[config.mk]
export PLATFORM = asap7
export DESIGN_NAME = sobel_frame_ctrl
export DESIGN_NICKNAME = d
export VERILOG_FILES = /design/src/rtl/sobel_pkg.sv /design/src/rtl/sobel_tag_pipe.sv /design/src/rtl/sobel_frame_ctrl.sv
export SDC_FILE = /design/constraint.sdc
export NUM_CORES = 1
export LEC_CHECK = 0
export ABC_AREA = 1
export BUFFER_PORTS_ARGS = -buffer_cell BUFx2_ASAP7_75t_R
export CAP_MARGIN = 5
export CORE_MARGIN = 1
export CORE_UTILIZATION = 35
export CORNER = TC
export CTS_CLUSTER_DIAMETER = 50
export DETAILED_ROUTE_END_ITERATION = 16
export PLACE_DENSITY = 0.52
export SLEW_MARGIN = 20
export SYNTH_ARGS = -nofsm -noshare
export SYNTH_HDL_FRONTEND = slang
export SYNTH_SLANG_ARGS = --single-unit
[constraint.sdc]
# times in ps, capacitances in fF
create_clock -name clk -period 910 [get_ports clk]
set_clock_uncertainty 10 [all_clocks]
set_input_delay 182 -clock clk [delete_from_list [all_inputs] [get_ports clk]]
set_output_delay 182 -clock clk [all_outputs]
set_load 2 [all_outputs]
[src/rtl/sobel_pkg.sv]
// Shared types and constants for the Sobel edge-direction frame sequencer.
package sobel_pkg;

   // Frame sequencer states
   typedef enum logic [1:0] {
      StIdle  = 2'd0,
      StRun   = 2'd1,
      StFlush = 2'd2
   } state_e;

   // One-hot edge direction codes produced by the datapath
   localparam logic [3:0] DIR_NONE    = 4'b0000;
   localparam logic [3:0] DIR_135_180 = 4'b0001;
   localparam logic [3:0] DIR_0_45    = 4'b0010;
   localparam logic [3:0] DIR_90_135  = 4'b0100;
   localparam logic [3:0] DIR_45_90   = 4'b1000;

   localparam int unsigned THR_W_DEF    = 11;
   localparam int unsigned PIPE_LAT_DEF = 6;
   localparam int unsigned STATS_W      = 20;

endpackage

[src/rtl/sobel_tag_pipe.sv]
// Fixed-depth delay line carrying {valid, x, y} tags alongside the datapath.
module sobel_tag_pipe
   import sobel_pkg::*;
#(
   parameter int unsigned XW    = 10,
   parameter int unsigned DEPTH = PIPE_LAT_DEF
) (
   input  logic          clk,
   input  logic          rst,
   input  logic          in_valid,
   input  logic [XW-1:0] in_x,
   input  logic [XW-1:0] in_y,
   output logic          out_valid,
   output logic [XW-1:0] out_x,
   output logic [XW-1:0] out_y
);

   logic [DEPTH-1:0] vld_q;
   logic [XW-1:0]    x_q [DEPTH];
   logic [XW-1:0]    y_q [DEPTH];

   // Shift every cycle; a cleared line holds only invalid tags
   always_ff @(posedge clk or posedge rst) begin
      if (rst) begin
         for (int i = 0; i < DEPTH; i++) begin
            vld_q[i] <= 1'b0;
            x_q[i]   <= '0;
            y_q[i]   <= '0;
         end
      end else begin
         vld_q[0] <= in_valid;
         x_q[0]   <= in_x;
         y_q[0]   <= in_y;
         for (int i = 1; i < DEPTH; i++) begin
            vld_q[i] <= vld_q[i-1];
            x_q[i]   <= x_q[i-1];
            y_q[i]   <= y_q[i-1];
         end
      end
   end

   assign out_valid = vld_q[DEPTH-1];
   assign out_x     = x_q[DEPTH-1];
   assign out_y     = y_q[DEPTH-1];

endmodule

[src/rtl/sobel_frame_ctrl.sv]
// Frame sequencer for the Sobel edge-direction stage: window stepping, threshold
// register, coordinate tagging of datapath results and end-of-frame signalling.
// Optional per-frame edge statistics are enabled with SOBEL_EDGE_STATS_EN.
module sobel_frame_ctrl
   import sobel_pkg::*;
#(
   parameter int unsigned IMG_W    = 640,
   parameter int unsigned IMG_H    = 480,
   parameter int unsigned XW       = 10,
   parameter int unsigned PIPE_LAT = PIPE_LAT_DEF,
   parameter int unsigned THR_W    = THR_W_DEF,
   parameter int unsigned THR_INIT = 100
) (
   input  logic             clk,
   input  logic             rst,
   input  logic             frame_start,
   input  logic             pix_valid,
   input  logic             cfg_valid,
   input  logic [THR_W-1:0] cfg_thresh,
   output logic             cfg_ready,
   output logic [THR_W-1:0] thresh,
   output logic             win_shift,
   input  logic [3:0]       dir_in,
   output logic             dout_valid,
   output logic [3:0]       dout_state,
   output logic [XW-1:0]    dout_x,
   output logic [XW-1:0]    dout_y,
   output logic             busy,
   output logic             frame_done
`ifdef SOBEL_EDGE_STATS_EN
   ,output logic [STATS_W-1:0] edge_count
`endif
);

   localparam int unsigned CW = $clog2(PIPE_LAT + 1);

   state_e        state_q, state_d;
   logic [XW-1:0] col_q, col_d, row_q, row_d;
   logic [CW-1:0] flush_q, flush_d;
   logic          frame_done_d;

   logic          tag_in_valid, tag_out_valid;
   logic [XW-1:0] tag_in_x, tag_in_y, tag_out_x, tag_out_y;

   // Next-state, raster counters and combinational handshakes
   always_comb begin
      state_d      = state_q;
      col_d        = col_q;
      row_d        = row_q;
      flush_d      = flush_q;
      frame_done_d = 1'b0;
      win_shift    = 1'b0;
      cfg_ready    = 1'b0;
      busy         = 1'b1;
      unique case (state_q)
         StIdle: begin
            cfg_ready = 1'b1;
            busy      = 1'b0;
            if (frame_start) begin
               state_d = StRun;
               col_d   = '0;
               row_d   = '0;
            end
         end
         StRun: begin
            win_shift = pix_valid;
            if (pix_valid) begin
               if (col_q == XW'(IMG_W - 1)) begin
                  col_d = '0;
                  if (row_q == XW'(IMG_H - 1)) begin
                     state_d = StFlush;
                     flush_d = CW'(PIPE_LAT);
                  end else begin
                     row_d = row_q + XW'(1);
                  end
               end else begin
                  col_d = col_q + XW'(1);
               end
            end
         end
         StFlush: begin
            if (flush_q == '0) begin
               state_d      = StIdle;
               frame_done_d = 1'b1;
            end else begin
               flush_d = flush_q - CW'(1);
            end
         end
         default: state_d = StIdle;
      endcase
   end

   // Sequencer state, counters and threshold register
   always_ff @(posedge clk or posedge rst) begin
      if (rst) begin
         state_q    <= StIdle;
         col_q      <= '0;
         row_q      <= '0;
         flush_q    <= '0;
         frame_done <= 1'b0;
         thresh     <= THR_W'(THR_INIT);
      end else begin
         state_q    <= state_d;
         col_q      <= col_d;
         row_q      <= row_d;
         flush_q    <= flush_d;
         frame_done <= frame_done_d;
         if (cfg_valid && cfg_ready) begin
            thresh <= cfg_thresh;
         end
      end
   end

   // A pixel at col>=2, row>=2 closes the window centred one pixel up-left
   assign tag_in_valid = win_shift && (col_q >= XW'(2)) && (row_q >= XW'(2));
   assign tag_in_x     = col_q - XW'(1);
   assign tag_in_y     = row_q - XW'(1);

   sobel_tag_pipe #(
      .XW    (XW),
      .DEPTH (PIPE_LAT)
   ) u_tag_pipe (
      .clk       (clk),
      .rst       (rst),
      .in_valid  (tag_in_valid),
      .in_x      (tag_in_x),
      .in_y      (tag_in_y),
      .out_valid (tag_out_valid),
      .out_x     (tag_out_x),
      .out_y     (tag_out_y)
   );

   // Pair the exiting tag with the datapath direction; coordinates hold between results
   always_ff @(posedge clk or posedge rst) begin
      if (rst) begin
         dout_valid <= 1'b0;
         dout_state <= DIR_NONE;
         dout_x     <= '0;
         dout_y     <= '0;
      end else if (tag_out_valid) begin
         dout_valid <= 1'b1;
         dout_state <= dir_in;
         dout_x     <= tag_out_x;
         dout_y     <= tag_out_y;
      end else begin
         dout_valid <= 1'b0;
         dout_state <= DIR_NONE;
      end
   end

`ifdef SOBEL_EDGE_STATS_EN
   logic [STATS_W-1:0] acc_q, acc_inc;

   // Saturating count of non-empty directions, including the result visible this cycle
   always_comb begin
      acc_inc = acc_q;
      if (dout_valid && (dout_state != DIR_NONE) && (acc_q != '1)) begin
         acc_inc = acc_q + STATS_W'(1);
      end
   end

   // Accumulate per frame; publish the final count together with frame_done
   always_ff @(posedge clk or posedge rst) begin
      if (rst) begin
         acc_q      <= '0;
         edge_count <= '0;
      end else begin
         if (frame_start && (state_q == StIdle)) begin
            acc_q <= '0;
         end else begin
            acc_q <= acc_inc;
         end
         if (frame_done_d) begin
            edge_count <= acc_inc;
         end
      end
   end
`endif

endmodule

Word-level counts from Yosys, hierarchy flattened
Cells that the tools add are included.
{"block": "word_totals", "in_bits": 20, "register_bits": 188, "ram_bits": 0, "latchBits": 0, "word_cells": 78, "romBits": 0, "mem_count": 0}
{"block": "classes", "n_mul": 0, "n_addsub": 5, "bitwise_logic": 0, "eq_ne": 11, "n_mux": 26, "reduce_logical": 11, "div": 0, "shifts": 0, "magnitude_cmp": 2}
{"operator": "10-bit 2-to-1 mux", "n": 6}
{"operator": "10-bit case mux with 2 select lines", "n": 2}
{"operator": "10-bit by 1-bit adder with 10-bit output (second input constant)", "n": 2}
{"operator": "10-bit by 2-bit greater-or-equal comparator with 1-bit output (second input constant)", "n": 2}
{"operator": "10-bit by 1-bit subtractor with 10-bit output (second input constant)", "n": 2}
{"operator": "5-bit AND reduction", "n": 3}
{"operator": "2-bit inequality test (second input constant)", "n": 7}
{"operator": "3-bit 2-to-1 mux", "n": 4}
{"operator": "10-bit equality test (second input constant)", "n": 1}
{"operator": "10-bit by 9-bit equality test with 1-bit output (second input constant)", "n": 1}
{"operator": "2-bit 2-to-1 mux", "n": 5}
{"operator": "1-bit 2-to-1 mux", "n": 6}
{"operator": "2-bit case mux with 3 select lines", "n": 1}
{"operator": "3-bit case mux with 2 select lines", "n": 1}
{"operator": "4-bit 2-to-1 mux", "n": 1}
{"operator": "2-bit nonzero test", "n": 2}
{"operator": "1-bit logical AND", "n": 3}
{"operator": "3-bit logical NOT", "n": 1}
{"operator": "3-bit AND reduction", "n": 1}
{"operator": "3-bit by 1-bit subtractor with 3-bit output (second input constant)", "n": 1}
{"operator": "2-bit by 1-bit equality test with 1-bit output (second input constant)", "n": 1}
{"operator": "2-bit equality test (second input constant)", "n": 1}
{"operator": "2-bit logical NOT", "n": 1}

Longest topological paths before layout
Gate-level depths: netlist (run 1).
{"block": "logic_depth", "ltp_word": 5, "ltp_mapped": 8, "ltp_nobuf": 7}

Cells and area by module
From an unflattened synthesis (run 1), not the netlist that was laid out.
{"block": "hier_totals", "cells_unflattened": 669, "hier_area_um2": 111.624}
{"module": "sobel_tag_pipe", "cells_each": 274, "n_inst": 1, "seq_area_each_um2": 47.764, "area_per_inst_um2": 58.524}
{"module": "sobel_frame_ctrl", "cells_each": 395, "n_inst": 1, "seq_area_each_um2": 23.503, "area_per_inst_um2": 53.100}

Worst setup path before layout (run 1)
Ideal clock, no wire load.
{"block": "synth_timing", "path_type": "in2out", "startpoint": "input pix_valid", "endpoint": "output win_shift", "arrival_ps": 220.3, "stages": 2, "n_path_buf": 0, "slack_ps": 497.7, "t_required_ps": 718.0, "path_cell_list": "NAND2x2 INVx1"}
{"block": "synth_via", "elab_chain_cells": 1}
{"item": "start, declared", "line": "sobel_frame_ctrl.sv:17", "rtl": "input logic pix_valid,"}
{"item": "1-bit 2-to-1 mux", "line": "sobel_frame_ctrl.sv:55", "rtl": "unique case (state_q)"}
{"item": "end, declared", "line": "sobel_frame_ctrl.sv:22", "rtl": "output logic win_shift,"}
No other way between the ends.

Final worst setup path (run 1)
{"block": "layout_timing", "startpoint": "register state_q[0]", "endpoint": "output win_shift"}
{"block": "layout_via", "elab_chain_cells": 2}
{"item": "start, declared", "line": "sobel_frame_ctrl.sv:37", "rtl": "state_e state_q, state_d;"}
{"item": "start signal, assigned", "line": "sobel_frame_ctrl.sv:96", "rtl": "state_q <= StIdle;"}
{"item": "start signal, assigned", "line": "sobel_frame_ctrl.sv:103", "rtl": "state_q <= state_d;"}
{"item": "2-bit by 1-bit equality test with 1-bit output", "line": "sobel_frame_ctrl.sv:55"}
{"item": "1-bit 2-to-1 mux", "line": "sobel_frame_ctrl.sv:55"}
No other way between the ends.

==> metrics, run 1 <==
FMAX 2060 MHz; wl on M2 between 500 and 600 um; CP required 718 ps; switching pwr approximately 160 uW; largest net degree at the start of global routing 76; DIE AREA 374 sq um; first-pass GRT wire length 2270 um; Worst slew margin 0.472; diode count 0; Synth Warn # 1; most frequent cells in the layout DFFASRHQNx1 (188), TIEHIx1 (188), INVx1 (174); #FFs+latches synth 188; Core ar. 294 sq um; Clk Latency, worst-skew pair between 80 and 90 ps; CP max stage cell DFFASRHQNx1; GP Congestion 0.534; Post-DP HPWL 881 um; max cap viols 0; final wirelength between 1000 and 1500 um; Critical Path, Cell by Cell NOR2x2 -> NAND2x2 -> INVx1 -> BUFx2; layout cell share with drive strength beyond 1 0.160; DP Cell Count 983; Slew @ Worst Pin 169 ps; sequential share of power 0.496; run status finished clean; Mean Syn Cell Area 0.170 sq um; hold-fix buffers at CTS 0; CP max FO 10; Setup-failing EPs final 0; Worst Setup End Kind primary output; Highest Signal Layer M5; DRC violations left 0; Via density 5.24; Cell Area, Synth 105 sq um; RSZ-0062 raised after global routing false; Pre-antenna DRT Iters 3; Setup TNS 0 ps; Final period util 0.533; hold_ws approximately 28 ps; kind of critical path flop to primary output; die width 19.3 um; max incr delay on CP between 70 and 80 ps; Num CTS Buffers 17; Worst setup SP type flop; Slew Limit Fails 0; min-delay worst type flop to flop; Area Growth Syn to Fin 21.5%; CTS tree built; P per Cell Area 4010 nW/um^2; postcts setup bufs 0; Final Hold Viols 0; Leak Pwr around 0.084 uW; Die Y 19.3 um; Clk Tree Root Cell BUFx4; FP Rows 63; CTS Sinks 188; switch share 0.302; Crit path arrival time 293 ps; routed wl M4 105 um; synth unique cells 32; Wirelength per Cell roughly 1.3 um; Post-Synthesis Cells 621; fin cells 1017; min cycle time layout 485 ps; H-tree depth 4; DR WL M3 665 um; Port-buffer cells 59; Post-CTS Resized 0; total internal power 358 uW; fin nets 898; Initial DRC Count 167; vias in the first global route between 5000 and 6000; Total GRT Usage 0.0470; maximum clock insertion buffer count 2; global route overflow 0; clock power share 0.382; remaining antenna violation count 0; I/O pin count 60; sequential share of the synthesized area 0.677; Combinational Power Share 0.121; initial core utilization 0.358; via count 5328; Reg clk slew, reported paths approximately 22 ps; maximum vdd ir drop 1600 uV
==> cell type report <==
cell class                 count  area [sq um]
multi-input combinational    241          25.0
timing repair buffer          64          5.21
clock buffer                  18          3.54
tie                          188          8.22
tap                          126          3.67
sequential                   188          71.3
fill                        1443           166
inverter                     178          7.95
clock inverter                14          3.09
==> worst max-delay path: cells and delay by family (launching register included) <==
family	cells	cell delay [ps]
DFF	1	79
buffers and inverters	2	46
and+or+nand+nor	2	80
==> cell usage after synthesis <==
cell / instances / area (sq um)
OAI21x1: 35 / 4.08
NOR2x1: 39 / 3.41
AND4x1: 3 / 0.306
AOI21x1: 11 / 1.28
OAI22x1: 1 / 0.146
AND5x1: 1 / 0.117
INVx3: 1 / 0.0729
AND2x2: 12 / 1.05
OR2x2: 1 / 0.0875
OA21x2: 3 / 0.306
NOR2x2: 3 / 0.437
NAND3x1: 5 / 0.802
NOR3x1: 4 / 0.642
INVx1: 175 / 7.65
BUFx3: 3 / 0.262
OR3x1: 6 / 0.525
BUFx6f: 1 / 0.146
INVx2: 1 / 0.0583
NAND2x2: 7 / 1.02
AND3x2: 1 / 0.102
BUFx2: 9 / 0.656
XOR2x2: 13 / 2.08
AND2x4: 1 / 0.146
AND3x1: 19 / 1.66
INVx6: 1 / 0.117
AOI211x1: 1 / 0.175
AO21x1: 42 / 3.67
TIEHIx1: 1 / 0.0437
XNOR2x2: 1 / 0.160
DFFASRHQNx1: 188 / 71.3
OR3x2: 1 / 0.102
NAND2x1: 31 / 2.71
==> per-stage QoR <==
stage | util | power, uW | worst slack [ps] | area [sq um]
detailed placement | 0.411 | 323 | 443 | 121
floorplan | - | 312 | 0.346 | 113
finish | 0.435 | 513 | 425 | 128
global route | 0.435 | 531 | 408 | 128
global placement | 0.411 | 321 | 443 | 121
CTS | 0.433 | 518 | 420 | 127
==> power by group through the flow <==
stage          Combinational, uW  Clock (uW)  Sequential (uW)
6_report                    62.3         196              255
5_1_grt                     66.9         208              256
4_1_cts                     62.1         201              255
3_5_place_dp                62.0           0              261
3_3_place_gp                61.2           0              260
2_1_floorplan               51.7           0              261
==> layer usage <==
layer	up-vias	GRT usage
M1	2148	-
M2	3039	0.0958
M3	123	0.0989
M4	18	0.0241
M5	0	0.0115
M6	0	0
M7	-	0
==> final timing paths <==
| kind | startpoint | to | slack [ps] | cells after the start |
|---|---|---|---|---|
| worst max-delay path | state_q[0] | win_shift | 425 | 4 |
| worst min-delay path | u_tag_pipe.y_q[14] | u_tag_pipe.out_y[4] | 28 | 1 |
| worst max register to register | state_q[0] | state_q[0] | 540 | 5 |
| worst min register to register | u_tag_pipe.y_q[14] | u_tag_pipe.out_y[4] | 28 | 1 |
| max in group asynchronous | rst | u_tag_pipe.y_q[14] | 616 | 5 |
| min in group asynchronous | rst | u_tag_pipe.x_q[32] | 107 | 2 |
==> registers in the layout, indices dropped and copies added, names as in the netlist, 10 cells and up <==
| name | flops |
|---|---|
| col_q | 10 |
| u_tag_pipe.out_y | 10 |
| u_tag_pipe.y_q | 50 |
| row_q | 10 |
| dout_x | 10 |
| dout_y | 10 |
| u_tag_pipe.out_x | 10 |
| thresh | 11 |
| u_tag_pipe.x_q | 50 |
==> cells by family after synthesis <==
| logic type | synth area share |
|---|---|
| buffers and inverters | 0.0851 |
| DFF | 0.677 |
| and+or+nand+nor | 0.125 |
| AOI/OAI and AO/OA | 0.0918 |
| xor gates and xnor gates | 0.0213 |
| other | 0.000415 |
No activity file was read; power rests on OpenSTA's default activity.
==> run 2: changes to the inputs <==
--- a/config.mk
+++ b/config.mk
@@ -13,7 +13,7 @@
 export CORNER = TC
 export CTS_CLUSTER_DIAMETER = 50
 export DETAILED_ROUTE_END_ITERATION = 16
-export PLACE_DENSITY = 0.52
+export PLACE_DENSITY = 0.5
 export SLEW_MARGIN = 20
 export SYNTH_ARGS = -nofsm -noshare
 export SYNTH_HDL_FRONTEND = slang
==> constraint.sdc (replaced) <==
# times in ps, capacitances in fF
create_clock -name clk -period 470 [get_ports clk]
set_clock_uncertainty 10 [all_clocks]
set_input_delay 94 -clock clk [delete_from_list [all_inputs] [get_ports clk]]
set_output_delay 94 -clock clk [all_outputs]
set_load 2 [all_outputs]
==> metrics, run 2 (synthesis results as in run 1) <==
run status finished clean; CP required 366 ps; postcts setup bufs 0; first-pass GRT wire length 2340 um; fin util 0.437; Reg clk slew, reported paths 22 ps; Final Hold Viols 0; min cycle time layout a little over 400 ps; P per Cell Area 7900 nW/um^2; die width around 19 um; Total GRT Usage 0.0478; global route overflow 0; layout cell share with drive strength beyond 1 0.160; maximum vdd ir drop 3240 uV; DIE AREA between 300 and 400 sq um; remaining antenna violation count 0; FMAX ~2500 MHz; maximum clock insertion buffer count 2; switching pwr 315 uW; Clk Tree Root Cell BUFx4; Die Y slightly below 20 um; Combinational Power Share 0.117; Worst slew margin 0.426; vias in the first global route between 5000 and 6000; Post-CTS Resized 0; GP Congestion 0.533; Crit path arrival time 298 ps; Initial DRC Count 116; Pre-antenna DRT Iters 2; Clk Latency, worst-skew pair 86 ps; Worst Setup End Kind primary output; CTS Sinks about 190; diode count 0; CP max FO 10; Area Growth Syn to Fin 21.9%; largest net degree at the start of global routing 79; dpl cell area 121 sq um; Fill cells 1498; FP Rows 63; Final period util 0.856; Core ar. between 200 and 300 sq um; total internal power 700 uW; clock power share 0.397; RSZ-0062 raised after global routing false; Top Registers u_tag_pipe.x_q x50, u_tag_pipe.y_q x50, thresh x11; switch share 0.310; Port-buffer cells a little under 60; initial core utilization 0.358; final wirelength 1320 um; sequential share of power 0.485; Setup TNS 0 ps; DRC violations left 0; I/O pin count 60; most frequent cells in the layout DFFASRHQNx1 (188), TIEHIx1 (188), INVx1 (174); min-delay worst type primary input to flop; CTS tree built; Slew @ Worst Pin 184 ps; via count approximately 5400; DP Worst Slack 156 ps; Final Cell Area around 130 sq um; hold-fix buffers at CTS 0; fin nets roughly 900; Slew Limit Fails 0; Leak Pwr 0.0842 uW; Setup WS post-layout 67.8 ps; Wirelength per Cell 1.30 um; Via density 5.29; Post-DP HPWL between 900 and 1000 um; kind of critical path flop to primary output; H-tree depth 4; Setup-failing EPs final 0; Num CTS Buffers 17; max cap viols 0; Worst setup SP type flop
## run 2: path summary, 6_finish.rpt
path	slack (ps)	start	depth (start not counted)	to
min in group asynchronous	22	rst	2	dout_x[9]
worst min-delay path	12	dir_in[3]	2	dout_state[3]
worst max-delay path	68	state_q[0]	4	win_shift
worst max register to register	155	col_q[0]	7	row_q[8]
max in group asynchronous	294	rst	3	row_q[5]
worst min register to register	25	u_tag_pipe.y_q[51]	1	u_tag_pipe.y_q[41]
## run 2: worst max-delay path, cell delays in order (launching register included)
cell and delay, ps:
DFFASRHQNx1 79, NOR2x2 45, NAND2x2 35, INVx1 23, BUFx2 28
## run 2: final cells by class
type	count	area [sq um]	area share
Clock inverter	14	3.76	0.0293
Inverter	178	7.96	0.0620
Clock buffer	18	3.57	0.0278
Timing Repair Buffer	64	4.91	0.0383
Tap cell	126	3.67	0.0286
Tie cell	188	8.22	0.0640
Sequential cell	188	71.3	0.555
Multi-Input combinational cell	241	25.0	0.195
## run 2: layer usage
metal / routed length, um / vias to the layer above / track usage
M7: 0 / - / 0
M6: 0 / 0 / 0
M5: 22 / 0 / 0.0133
M4: 100 / 22 / 0.0209
M3: 649 / 160 / 0.0962
M2: 545 / 3053 / 0.105
M1: - / 2148 / -
## run 2: stage by stage
step | total power [uW] | hold WS (ps) | instances
floorplan | 602 | 36.6 | 808
global placement | 623 | 36.6 | 985
detailed placement | 624 | 36.9 | 985
CTS | 1030 | 12.7 | 1017
global route | 1050 | 8.16 | 1017
finish | 1010 | 12.3 | 1017
## run 2: power groups by stage
stage	logic, uW	clock network, uW	registers (uW)
finish	119	403	492
global route	129	426	495
CTS	121	413	493
detailed placement	120	0	504
global placement	120	0	503
floorplan	100	0	502
